**src/rtl/counter_ctrl_pkg.sv**
```systemverilog
// Shared types and default widths for the counter_ctrl interval timer.
package counter_ctrl_pkg;

  localparam int BW_DEFAULT = 8;
  localparam int PW_DEFAULT = 4;

  typedef enum logic [1:0] {
    ST_IDLE  = 2'd0,
    ST_ARMED = 2'd1,
    ST_RUN   = 2'd2,
    ST_DONE  = 2'd3
  } state_e;

endpackage

```
**src/rtl/counter_ctrl_prescaler.sv**
```systemverilog
// Prescaler for counter_ctrl: counts 0..prescale_i and emits a one-cycle
// step when the count matches. clr_i has priority over en_i; en_i low holds.
module counter_ctrl_prescaler #(
  parameter int PW = 4
) (
  input  logic          clk_i,
  input  logic          rst_ni,
  input  logic          clr_i,
  input  logic          en_i,
  input  logic [PW-1:0] prescale_i,
  output logic          step_o
);

  localparam logic [PW-1:0] PS_ONE = {{(PW-1){1'b0}}, 1'b1};

  logic [PW-1:0] cnt_q;
  logic [PW-1:0] cnt_d;
  logic          match;

  assign match  = (cnt_q == prescale_i);
  assign step_o = en_i && !clr_i && match;

  // Next prescaler value: clear, wrap on match, or increment when enabled.
  always_comb begin
    cnt_d = cnt_q;
    if (clr_i) begin
      cnt_d = '0;
    end else if (en_i) begin
      cnt_d = match ? '0 : (cnt_q + PS_ONE);
    end
  end

  // Prescaler count register.
  always_ff @(posedge clk_i or negedge rst_ni) begin
    if (!rst_ni) begin
      cnt_q <= '0;
    end else begin
      cnt_q <= cnt_d;
    end
  end

endmodule

```
**src/rtl/counter_ctrl.sv**
```systemverilog
// counter_ctrl: programmable interval timer controller (prescaler, down-count,
// one-shot or periodic). Optional macro COUNTER_CTRL_PAUSE_EN adds pause_i,
// which freezes the prescaler and count while in RUN.
//
// Config handshake: a transfer happens on a rising edge where
// cfg_valid_i && cfg_ready_o; cfg_ready_o is high only in IDLE and DONE, so
// offers made in ARMED or RUN are neither accepted nor consumed.
module counter_ctrl
  import counter_ctrl_pkg::*;
#(
  parameter int BW = BW_DEFAULT,
  parameter int PW = PW_DEFAULT
) (
  input  logic          clk_i,
  input  logic          rst_ni,
  input  logic          cfg_valid_i,
  output logic          cfg_ready_o,
  input  logic [BW-1:0] cfg_period_i,
  input  logic [PW-1:0] cfg_prescale_i,
  input  logic          cfg_periodic_i,
  input  logic          start_i,
  input  logic          stop_i,
`ifdef COUNTER_CTRL_PAUSE_EN
  input  logic          pause_i,
`endif
  output logic          busy_o,
  output logic          tick_o,
  output logic          done_o,
  output logic [BW-1:0] count_o,
  output logic [1:0]    dbg_state_o
);

  localparam logic [BW-1:0] CNT_ONE = {{(BW-1){1'b0}}, 1'b1};

  state_e        state_q, state_d;
  logic [BW-1:0] period_q, period_d;
  logic [PW-1:0] prescale_q, prescale_d;
  logic          periodic_q, periodic_d;
  logic [BW-1:0] count_q, count_d;
  logic          tick_q, tick_d;
  logic          done_q, done_d;
  logic          ready_q, ready_d;
  logic          busy_q, busy_d;

  logic          run_adv;
  logic          ps_clr;
  logic          step;
  logic          cfg_fire;

`ifdef COUNTER_CTRL_PAUSE_EN
  assign run_adv = !pause_i;
`else
  assign run_adv = 1'b1;
`endif

  assign cfg_fire = cfg_valid_i && ready_q;
  // The prescaler restarts from 0 on every entry to RUN and on abort.
  assign ps_clr   = (state_q != ST_RUN) || stop_i;

  counter_ctrl_prescaler #(.PW(PW)) u_prescaler (
    .clk_i      (clk_i),
    .rst_ni     (rst_ni),
    .clr_i      (ps_clr),
    .en_i       ((state_q == ST_RUN) && run_adv),
    .prescale_i (prescale_q),
    .step_o     (step)
  );

  // Next-state, down-count and registered output values.
  always_comb begin
    state_d    = state_q;
    period_d   = period_q;
    prescale_d = prescale_q;
    periodic_d = periodic_q;
    count_d    = count_q;
    done_d     = done_q;
    tick_d     = 1'b0;

    unique case (state_q)
      ST_IDLE: begin
        if (cfg_fire) begin
          period_d   = cfg_period_i;
          prescale_d = cfg_prescale_i;
          periodic_d = cfg_periodic_i;
          count_d    = cfg_period_i;
          done_d     = 1'b0;
          state_d    = ST_ARMED;
        end
      end
      ST_ARMED: begin
        if (stop_i) begin
          count_d = '0;
          state_d = ST_IDLE;
        end else if (start_i) begin
          state_d = ST_RUN;
        end
      end
      ST_RUN: begin
        // Abort beats a coincident expiry: no tick, no done.
        if (stop_i) begin
          count_d = '0;
          state_d = ST_IDLE;
        end else if (step) begin
          if (count_q != '0) begin
            count_d = count_q - CNT_ONE;
          end else begin
            tick_d = 1'b1;
            if (periodic_q) begin
              count_d = period_q;
            end else begin
              done_d  = 1'b1;
              state_d = ST_DONE;
            end
          end
        end
      end
      ST_DONE: begin
        if (stop_i) begin
          done_d  = 1'b0;
          state_d = ST_IDLE;
        end else if (cfg_fire) begin
          period_d   = cfg_period_i;
          prescale_d = cfg_prescale_i;
          periodic_d = cfg_periodic_i;
          count_d    = cfg_period_i;
          done_d     = 1'b0;
          state_d    = ST_ARMED;
        end else if (start_i) begin
          count_d = period_q;
          done_d  = 1'b0;
          state_d = ST_RUN;
        end
      end
      default: begin
        state_d = ST_IDLE;
      end
    endcase

    ready_d = (state_d == ST_IDLE) || (state_d == ST_DONE);
    busy_d  = (state_d == ST_RUN);
  end

  // State, configuration and output registers.
  always_ff @(posedge clk_i or negedge rst_ni) begin
    if (!rst_ni) begin
      state_q    <= ST_IDLE;
      period_q   <= '0;
      prescale_q <= '0;
      periodic_q <= 1'b0;
      count_q    <= '0;
      tick_q     <= 1'b0;
      done_q     <= 1'b0;
      ready_q    <= 1'b1;
      busy_q     <= 1'b0;
    end else begin
      state_q    <= state_d;
      period_q   <= period_d;
      prescale_q <= prescale_d;
      periodic_q <= periodic_d;
      count_q    <= count_d;
      tick_q     <= tick_d;
      done_q     <= done_d;
      ready_q    <= ready_d;
      busy_q     <= busy_d;
    end
  end

  assign cfg_ready_o = ready_q;
  assign busy_o      = busy_q;
  assign tick_o      = tick_q;
  assign done_o      = done_q;
  assign count_o     = count_q;
  assign dbg_state_o = state_q;

endmodule

```
**config.mk**
```make
export PLATFORM = ihp-sg13g2
export DESIGN_NAME = counter_ctrl
export DESIGN_NICKNAME = d
export VERILOG_FILES = /design/src/rtl/counter_ctrl_pkg.sv /design/src/rtl/counter_ctrl_prescaler.sv /design/src/rtl/counter_ctrl.sv
export SDC_FILE = /design/constraint.sdc
export NUM_CORES = 1
export LEC_CHECK = 0
export BUFFER_PORTS_ARGS = -buffer_cell sg13g2_buf_2
export CORE_MARGIN = 22
export CORE_UTILIZATION = 35
export DETAILED_ROUTE_END_ITERATION = 12
export SLEW_MARGIN = 20
export SYNTH_ARGS = -nofsm -noshare
export SYNTH_HDL_FRONTEND = slang
export SYNTH_SLANG_ARGS = --single-unit
export TNS_END_PERCENT = 5
```
**constraint.sdc**
```tcl
create_clock -name clk_i -period 1.1 [get_ports clk_i]
set_input_delay 0.055 -clock clk_i [delete_from_list [all_inputs] [get_ports clk_i]]
set_output_delay 0.055 -clock clk_i [all_outputs]
set_load 0.01 [all_outputs]
```
==> results of run 1 <==
==> worst max path at each step <==
stage	start	endpoint	slack, ns	cells after the start
floorplan	u_prescaler.cnt_q[2]	count_o[1]	-0.002	5
global placement	prescale_q[2]	done_o	-0.02	7
detailed placement	prescale_q[2]	cfg_ready_o	-0.01	6
CTS	count_o[5]	count_o[3]	-0.004	6
global route	prescale_q[1]	count_o[3]	-0.11	7
finish	count_o[0]	count_o[3]	-0.01	6
==> sequential cells by signal (all words and copies together) (netlist names) <==
signal,flops
done_o,1
prescale_q,4
dbg_state_o,2
period_q,8
periodic_q,1
count_o,8
cfg_ready_o,1
u_prescaler.cnt_q,4
tick_o,1
busy_o,1
==> where the power goes <==
part	switching, W	internal, W
clock network	0.000282	0.000362
registers	0.000179	0.00212
logic	0.000761	0.000923
==> worst max-delay path: stages (launching register included) <==
cell,delay [ns]
dfrbpq_2,0.20
nor4_2,0.17
and4_1,0.18
a22oi_1,0.11
nand2_2,0.06
buf_4,0.11
mux2_1,0.15
==> cell families (layout without fill, tap and decap cells) <==
group           count (synthesis)  in the layout  share of synthesized area [%]
xor+xnor                       10             10                           4.80
simple gates                   56             56                           17.1
flops                          31             31                           50.2
compound gates                 30             30                           10.2
buf+inv                         9            105                           2.16
mux                            26             26                           15.6
==> stage by stage <==
stage / hold slack, ns / std cells / cell area [µm²] / setup slack (ns) / TNS (ns)
after floorplan: 0.133 / 162 / 3060 / -0.00236 / -0.0112
after detailed placement: 0.218 / 239 / 3700 / -0.0121 / -0.0121
after CTS: 0.00887 / 256 / 3900 / -0.00421 / -0.00955
after global placement: 0.218 / 239 / 3700 / -0.0212 / -0.0528
final: 0.0230 / 258 / 3960 / -0.0110 / -0.0306
after global routing: 0.00440 / 258 / 3960 / -0.110 / -0.909
==> area by class of cell <==
| cell class | count | area [µm²] | area share, % |
|---|---|---|---|
| Clock buffer | 15 | 174 | 4.40 |
| Sequential cell | 31 | 1530 | 38.7 |
| Inverter | 6 | 32.7 | 0.825 |
| Multi-Input combinational cell | 122 | 1490 | 37.5 |
| Timing Repair Buffer | 83 | 729 | 18.4 |
| Clock inverter | 1 | 5.44 | 0.137 |
==> cells in the mapped netlist <==
library cell | n | area share, %
a21oi_1 | 3 | 0.90
a221oi_1 | 4 | 1.9
a22oi_1 | 8 | 2.9
and2_1 | 3 | 0.90
and3_1 | 2 | 0.84
and4_1 | 1 | 0.48
buf_2 | 2 | 0.60
buf_4 | 1 | 0.48
dfrbpq_1 | 31 | 50
inv_1 | 6 | 1.1
mux2_1 | 26 | 16
nand2_1 | 9 | 2.2
nand2_2 | 1 | 0.36
nand2b_1 | 4 | 1.2
nand3_1 | 1 | 0.30
nand3b_1 | 3 | 1.3
nand4_1 | 1 | 0.36
nor2_1 | 12 | 2.9
nor2_2 | 1 | 0.36
nor2b_1 | 6 | 1.8
nor3_1 | 4 | 1.2
nor4_1 | 5 | 1.8
o21ai_1 | 15 | 4.5
or2_1 | 1 | 0.30
or3_1 | 1 | 0.42
or4_1 | 1 | 0.48
xnor2_1 | 6 | 2.9
xor2_1 | 4 | 1.9
==> timing repair <==
| action | in CTS | in global routing |
|---|---|---|
| setup endpoints to repair | 6 | 28 |
| hold buffers | 1 | 2 |
| setup buffers | 0 | 0 |
| hold endpoints to repair | 1 | 2 |
| pin swaps | 3 | 6 |
| resized for setup | 1 | 8 |
| cloned | 0 | 0 |
==> placed cells by master (no fill, tap or decap), types with 4 or more instances in the layout <==
master    synthesis  final
nor2b_1           6      6
mux2_1           26     26
xor2_1            4      4
nand2_1           9      9
buf_2             2     38
dfrbpq_1         31     24
nor3_1            4      4
buf_4             1     11
nor2_1           12     12
inv_1             6      7
a221oi_1          4      4
o21ai_1          15     15
dfrbpq_2          0      7
buf_1             0     45
a22oi_1           8      8
xnor2_1           6      6
==> layer usage <==
layer	track usage, %	vias to the layer above
Metal3	7.23	8
Metal5	0	-
Metal2	12.5	646
Metal1	-	799
Metal4	0	0
==> impl_metrics.ini, run 1 <==
[outcome]
outcome = finished, violations left
violations = setup timing

[route]
drt_iter0_drc = 45
drt_first_pass_iters = 4
top_layer = Metal4
drc = 0
dr_wl_metal3_mm = 2.55
viasPerCell = 5.63
finalWirelength_mm = 6.10
detail-route-antenna-nets = 0
wl_per_cell_um = 23.6
num_vias = 1453
metal2_length_mm = 3.49
metal4_length_um = 67

[logic_synthesis]
synth_nets = 180
synth_area_um2 = 3030
syn_area_per_cell_um2 = 18.7
synth-seq-cells = 31
yosysSeqAreaShare_pct = 50.2
ys_types = 28
ys_warn_count = 1
syn_inst = 162

[final_layout]
final_util_pct = 47.1
num-nets-final = 271
num-fill-cells = 516
antenna_cells = 0
area_growth_pct = 30.8
drive_gt1_share_pct = 24.8

[power]
fin_total_pwr_w = 0.00463
ir_drop_v = 0.0107
power.leakage_nw = 296
power.density_nw_per_um2 = 1170

[grt]
grt_usage_pct = 4.78
antenna_found_initial = 0
grt_pass1_vias = 1555
grt_pass1_wl_mm = 9.91
grt-ovfl-total = 0
grt_max_degree = 9

[worst_setup_path]
critPathArrivalTime_ns = 1.21
crit_fanout = 4
r2r_start = count_o[0]
reg2reg_slack_ns = -0.01
ff2ff_path_depth = 6
end_kind = flop
cp-start-kind = flop
reg2reg_to = count_o[3]
required_ns = 1.20
worstSetupPathType = flop to flop

[clock_network]
root_buffer = buf_4
cts_max_level = 3
clock_latency_ns = 0.22
cts_buffers = 9
clkTransAtPathRegs_ns = 0.04
cts_tree = built
cts_num_sinks = 31
clock_path_buffers = 2

[die]
n_tap_cell = 0
num_rows = 24
initial_core_util_pct = 36.0
die_h_um = 137
core_um2 = 8400
dieArea_um2 = 18800
io_pins = 32
die_w_um = 137

[min_path]
hold_class = input port to flop
hold_path_end = prescale_q[3]
min_from = cfg_prescale_i[3]
hold_depth = 2

[timing]
fin_skew_ns = 0.00777
slew_headroom_pct = 90.8
fin_ws_ns = -0.0110
drv_fanout = 0
rsz0062_at_grt = true
slew_viol_final = 0
fin_crit_sh_pct = 101
fmax_mhz = 900
hold_viol = 0
period_minus_slack_ns = 1.11
tightestPinTransition_ns = 0.230
setup_viol = 4

[place]
dpl.hpwl_mm = 4.82
place_congestion = 0.481
io_buffer_count = 31

[flow_run]
maxCapViolCount = 0
(Power assumes the default switching activity.)
==> run 2: changes to the inputs <==
- ABC_AREA: default -> 1
- CORE_MARGIN: 22 -> 20
==> impl_metrics.ini, run 2 <==
[place]
dp.cells = 295
place_congestion = 0.483
post_dp_cell_area_um2 = 3810
dpl.hpwl_mm = 4.91
io_buffer_count = 31

[route]
finalWirelength_mm = 5.96
metal4_length_um = 117
wl_per_cell_um = 19.3
num_vias = 1643
drt_iter0_drc = 110
dr_wl_metal3_mm = 2.72
viasPerCell = 5.33
detail-route-antenna-nets = 0
drt_first_pass_iters = 4
metal2_length_mm = 3.12
drc = 0

[logic_synthesis]
ys_warn_count = 1
synth_area_um2 = 3180
synth_top_area_share_pct = 47.8
yosys.area.top_type = dfrbpq_1
synth_most_common_cell = nand2_1
yosysSeqAreaShare_pct = 47.8
synth_area_leaders = dfrbpq_1, nand2_1, a21oi_1
syn_inst = 225
synth_ff_type = dfrbpq_1
synth-seq-cells = 31
synthTopCellsByCount = nand2_1, dfrbpq_1, inv_1
synth_nets = 243
syn_area_per_cell_um2 = 14.1
ys_types = 22

[clock_network]
cts_tree = built
cts_max_level = 3
clock_latency_ns = 0.22
root_buffer = buf_4
clkTransAtPathRegs_ns = 0.04
cts_num_sinks = 31
cts_buffers = 9
clock_path_buffers = 2

[grt]
grt_pass1_wl_mm = 9.58
use_metal2_pct = 11.8
grt-ovfl-total = 0
grt_usage_pct = 4.81
busiest_layer = Metal2
grt_pass1_vias = 1699
grt_util_metal4_pct = 0
antenna_found_initial = 0
grt_max_degree = 9
gr-usage-metal3_pct = 7.85

[die]
n_tap_cell = 0
io_pins = 32
num_rows = 24
initial_core_util_pct = 36.9
dieArea_um2 = 18300
die_h_um = 135
core_um2 = 8620
die_w_um = 135

[worst_setup_path]
r2r_start = count_o[1]
reg2reg_to = cfg_ready_o
crit_fanout = 3
required_ns = 1.20
ff2ff_path_depth = 9
worstSetupPathType = flop to flop
critPathArrivalTime_ns = 1.21
reg2reg_slack_ns = -0.009
end_kind = flop
cp-start-kind = flop

[min_path]
min_from = cfg_prescale_i[3]
hold_path_end = prescale_q[3]
hold_depth = 2
hold_class = input port to flop

[flow_run]
maxCapViolCount = 0

[timing]
drv_fanout = 0
hold_viol = 0
rsz0062_at_grt = true
hold_slack_ns = 0.0205
slew_headroom_pct = 90.9
setup_viol = 1
fin_skew_ns = 0.00570
fmax_mhz = 901
period_minus_slack_ns = 1.11
fin_crit_sh_pct = 101
fin_ws_ns = -0.00927
tightestPinTransition_ns = 0.227
slew_viol_final = 0

[final_layout]
seqCellArea_um2 = 1520
instances_no_fill = 308
final_util_pct = 46.3
final_cell_mix = nand2_1, buf_2, buf_1
num-fill-cells = 547
drive_gt1_share_pct = 20.1
multi_input_area_um2 = 1470
finish.instance_area_um2 = 3990
antenna_cells = 0
num-nets-final = 327
area_growth_pct = 25.6
final_common_cell = nand2_1

[outcome]
violations = setup timing
outcome = finished, violations left

[power]
ir_drop_v = 0.00984
power.leakage_nw = 304
power.density_nw_per_um2 = 1160
-- run 2: logic make-up after synthesis --
group	Yosys count	share of synthesized area (%)
flops	31	47.8
xor+xnor	7	3.20
simple gates	110	28.5
compound gates	38	11.3
mux	5	2.85
buf+inv	34	6.28
-- run 2: power by group --
part / total, W / switching [W] / internal (W)
Clock: 0.000552 / 0.000251 / 0.000301
Combinational: 0.00178 / 0.000942 / 0.000843
Sequential: 0.00230 / 0.000144 / 0.00216
Total: 0.00464 / 0.00134 / 0.00330
-- run 2: worst max path at each step --
| stage | start | to | slack (ns) | depth (start not counted) |
|---|---|---|---|---|
| 2_1_floorplan | count_o[1] | count_o[0] | -0.13 | 8 |
| 3_3_place_gp | count_o[1] | cfg_ready_o | -0.06 | 8 |
| 3_5_place_dp | count_o[4] | cfg_ready_o | -0.06 | 8 |
| 4_1_cts | count_o[1] | cfg_ready_o | -0.01 | 9 |
| 5_1_grt | count_o[1] | count_o[2] | -0.11 | 8 |
| 6_report | count_o[1] | cfg_ready_o | -0.009 | 9 |
-- run 2: metal layers --
| layer | share of wire (%) | up-vias |
|---|---|---|
| Metal5 | 0 | - |
| Metal4 | 2.0 | 0 |
| Metal3 | 46 | 22 |
| Metal1 | - | 928 |
| Metal2 | 52 | 693 |
-- run 2: per-stage QoR --
step | setup WS, ns | power (W) | TNS, ns
6_report | -0.00927 | 0.00464 | -0.00927
2_1_floorplan | -0.125 | 0.00337 | -1.05
3_3_place_gp | -0.0629 | 0.00408 | -0.110
5_1_grt | -0.110 | 0.00497 | -0.942
4_1_cts | -0.0101 | 0.00467 | -0.0127
3_5_place_dp | -0.0592 | 0.00411 | -0.147
-- run 2: repair_timing --
| action | CTS | global route |
|---|---|---|
| endpoints found under the setup margin | 12 | 12 |
| resized for setup | 1 | 6 |
| pin swaps | 3 | 5 |
| hold buffers | 0 | 1 |
| hold endpoints to repair | 0 | 1 |
| setup buffers | 1 | 1 |
-- run 2: layout make-up --
cell class | count | area share, %
multi-input combinational | 160 | 36.8
clock inverter | 1 | 0.136
inverter | 31 | 4.36
clock buffer | 9 | 3.27
timing repair buffer | 76 | 17.3
sequential | 31 | 38.1
-- run 2: worst max-delay path, cell delays in order, from the launching register on --
cell	delay (ns)
dfrbpq_2	0.19
nor2_2	0.06
nand4_1	0.15
nor3_2	0.15
buf_2	0.13
nand4_1	0.09
buf_2	0.11
nand2_1	0.04
nand2_1	0.05
nand2_1	0.03
==> run 3: changes to the inputs <==
- CORE_UTILIZATION: 35 -> 51
- HOLD_SLACK_MARGIN: default -> 0.03
- PLACE_DENSITY: default -> 0.78
- SLEW_MARGIN: 20 -> default
==> impl_metrics.ini, run 3 (synthesized netlist as in run 2, its figures left out) <==
[outcome]
outcome = finished, violations left
violations = setup timing

[worst_setup_path]
critPathMostFrequentCell = nand2_1
slowest_delay_ns = 0.18
cp_num_buf_inv = 3
reg2reg_to = count_o[7]
worst_path_max_delay_cell = dfrbpq_1
path_cells = inv_1, nand4_1, nor3_2, buf_4, inv_1, nand2_1, nand3_1, nand2_1, nand2_1
reg2reg_slack_ns = -0.05
end_kind = flop
worstSetupPathType = flop to flop
cp-start-kind = flop
ff2ff_path_depth = 9
critPathArrivalTime_ns = 1.25
required_ns = 1.20
crit_fanout = 8
path_delay_family = simple AND/OR/NAND/NOR gates
r2r_start = count_o[4]

[die]
dieArea_um2 = 14100
die_h_um = 119
initial_core_util_pct = 53.4
num_rows = 20
n_tap_cell = 0
io_pins = 32
core_um2 = 5950
die_w_um = 119

[final_layout]
antenna_cells = 0
final_common_cell = nand2_1
final_cell_mix = nand2_1, buf_2, inv_1
drive_gt1_share_pct = 19.7
finish.instance_area_um2 = 3980
num-nets-final = 323
area_growth_pct = 25.2
num-fill-cells = 314

[timing]
fin_crit_sh_pct = 104
rsz0062_at_grt = true
tightestPinTransition_ns = 0.221
fmax_mhz = 873
hold_viol = 0
period_minus_slack_ns = 1.15
setup_viol = 8
drv_fanout = 0
slew_headroom_pct = 91.2
slew_viol_final = 0
fin_ws_ns = -0.0459
fin_skew_ns = 0.00483

[grt]
grt_pass1_vias = 1672
grt-ovfl-total = 0
grt_pass1_wl_mm = 9.74
antenna_found_initial = 0
grt_max_degree = 9
grt_usage_pct = 6.31

[clock_network]
cts_tree = built
cts_buffers = 9
clock_path_buffers = 2
clkTransAtPathRegs_ns = 0.04
cts_num_sinks = 31
root_buffer = buf_4
clock_latency_ns = 0.22
cts_max_level = 3

[place]
place_congestion = 0.486
place_ws_ns = -0.00723
io_buffer_count = 31
post_dp_cell_area_um2 = 3720
dpl.hpwl_mm = 4.71

[min_path]
hold_class = input port to async pin

[route]
wl_per_cell_um = 19.3
num_vias = 1649
detail-route-antenna-nets = 0
viasPerCell = 5.42
drt_first_pass_iters = 4
drc = 0
finalWirelength_mm = 5.87
drt_iter0_drc = 62

[power]
power.density_nw_per_um2 = 1150
power.leakage_nw = 144
ir_drop_v = 0.00924

[flow_run]
maxCapViolCount = 0
run 3: cell count changes in the layout (fill, tap and decap cells not counted), moves of 2 or more:
| cell | previous run | this run |
|---|---|---|
| buf_4 | 9 | 11 |
| buf_1 | 35 | 28 |
| buf_8 | 4 | 2 |
| dlygate4sd3_1 | 1 | 5 |
run 3: how the worst max path moves through the flow:
stage	start	endpoint	slack [ns]	cells after the start
after global placement	dbg_state_o[0]	cfg_ready_o	-0.007	9
after CTS	count_o[1]	count_o[2]	-0.009	8
after detailed placement	count_o[1]	count_o[2]	-0.007	8
final	count_o[4]	count_o[7]	-0.05	9
after floorplan	count_o[1]	count_o[0]	-0.13	8
after global routing	dbg_state_o[0]	count_o[0]	-0.14	10
run 3: layout make-up:
type,instances,area (µm²),share of cell area [%]
inverters,31,172,4.33
repair buffers,72,679,17.1
multi-input cells,160,1470,36.9
clock inverters,1,5.44,0.137
clock buffers,9,131,3.28
flip-flops and latches,31,1520,38.3
run 3: per-stage QoR:
stage | total power [W] | hold slack [ns] | cells | utilization, % | TNS (ns)
after floorplan | 0.00337 | 0.152 | 225 | - | -1.05
after global placement | 0.00398 | 0.244 | 286 | 62.4 | -0.00740
after detailed placement | 0.00402 | 0.248 | 286 | 62.4 | -0.00743
after CTS | 0.00460 | 0.0302 | 303 | 66.4 | -0.0178
after global routing | 0.00490 | 0.0646 | 304 | 66.9 | -1.30
final | 0.00459 | 0.0796 | 304 | 66.9 | -0.224
run 3: where the power goes:
part           total, W  internal (W)  switching, W
clock          0.000541      0.000301      0.000240
combinational   0.00174      0.000801      0.000942
sequential      0.00230       0.00216      0.000145
run 3: repair_timing:
action / CTS / global route
gates cloned: 0 / 0
setup buffers: 3 / 0
resized for setup: 1 / 3
pin swaps: 3 / 0
setup endpoints to repair: 9 / 17
hold endpoints to repair: 4 / 1
hold buffers: 4 / 1
run 3: routing by layer:
metal	routed length (µm)	vias to the layer above	global-route usage (%)
Metal2	3030	695	15.8
Metal5	0	-	0
Metal1	-	919	-
Metal4	216	0	0.239
Metal3	2630	35	9.99
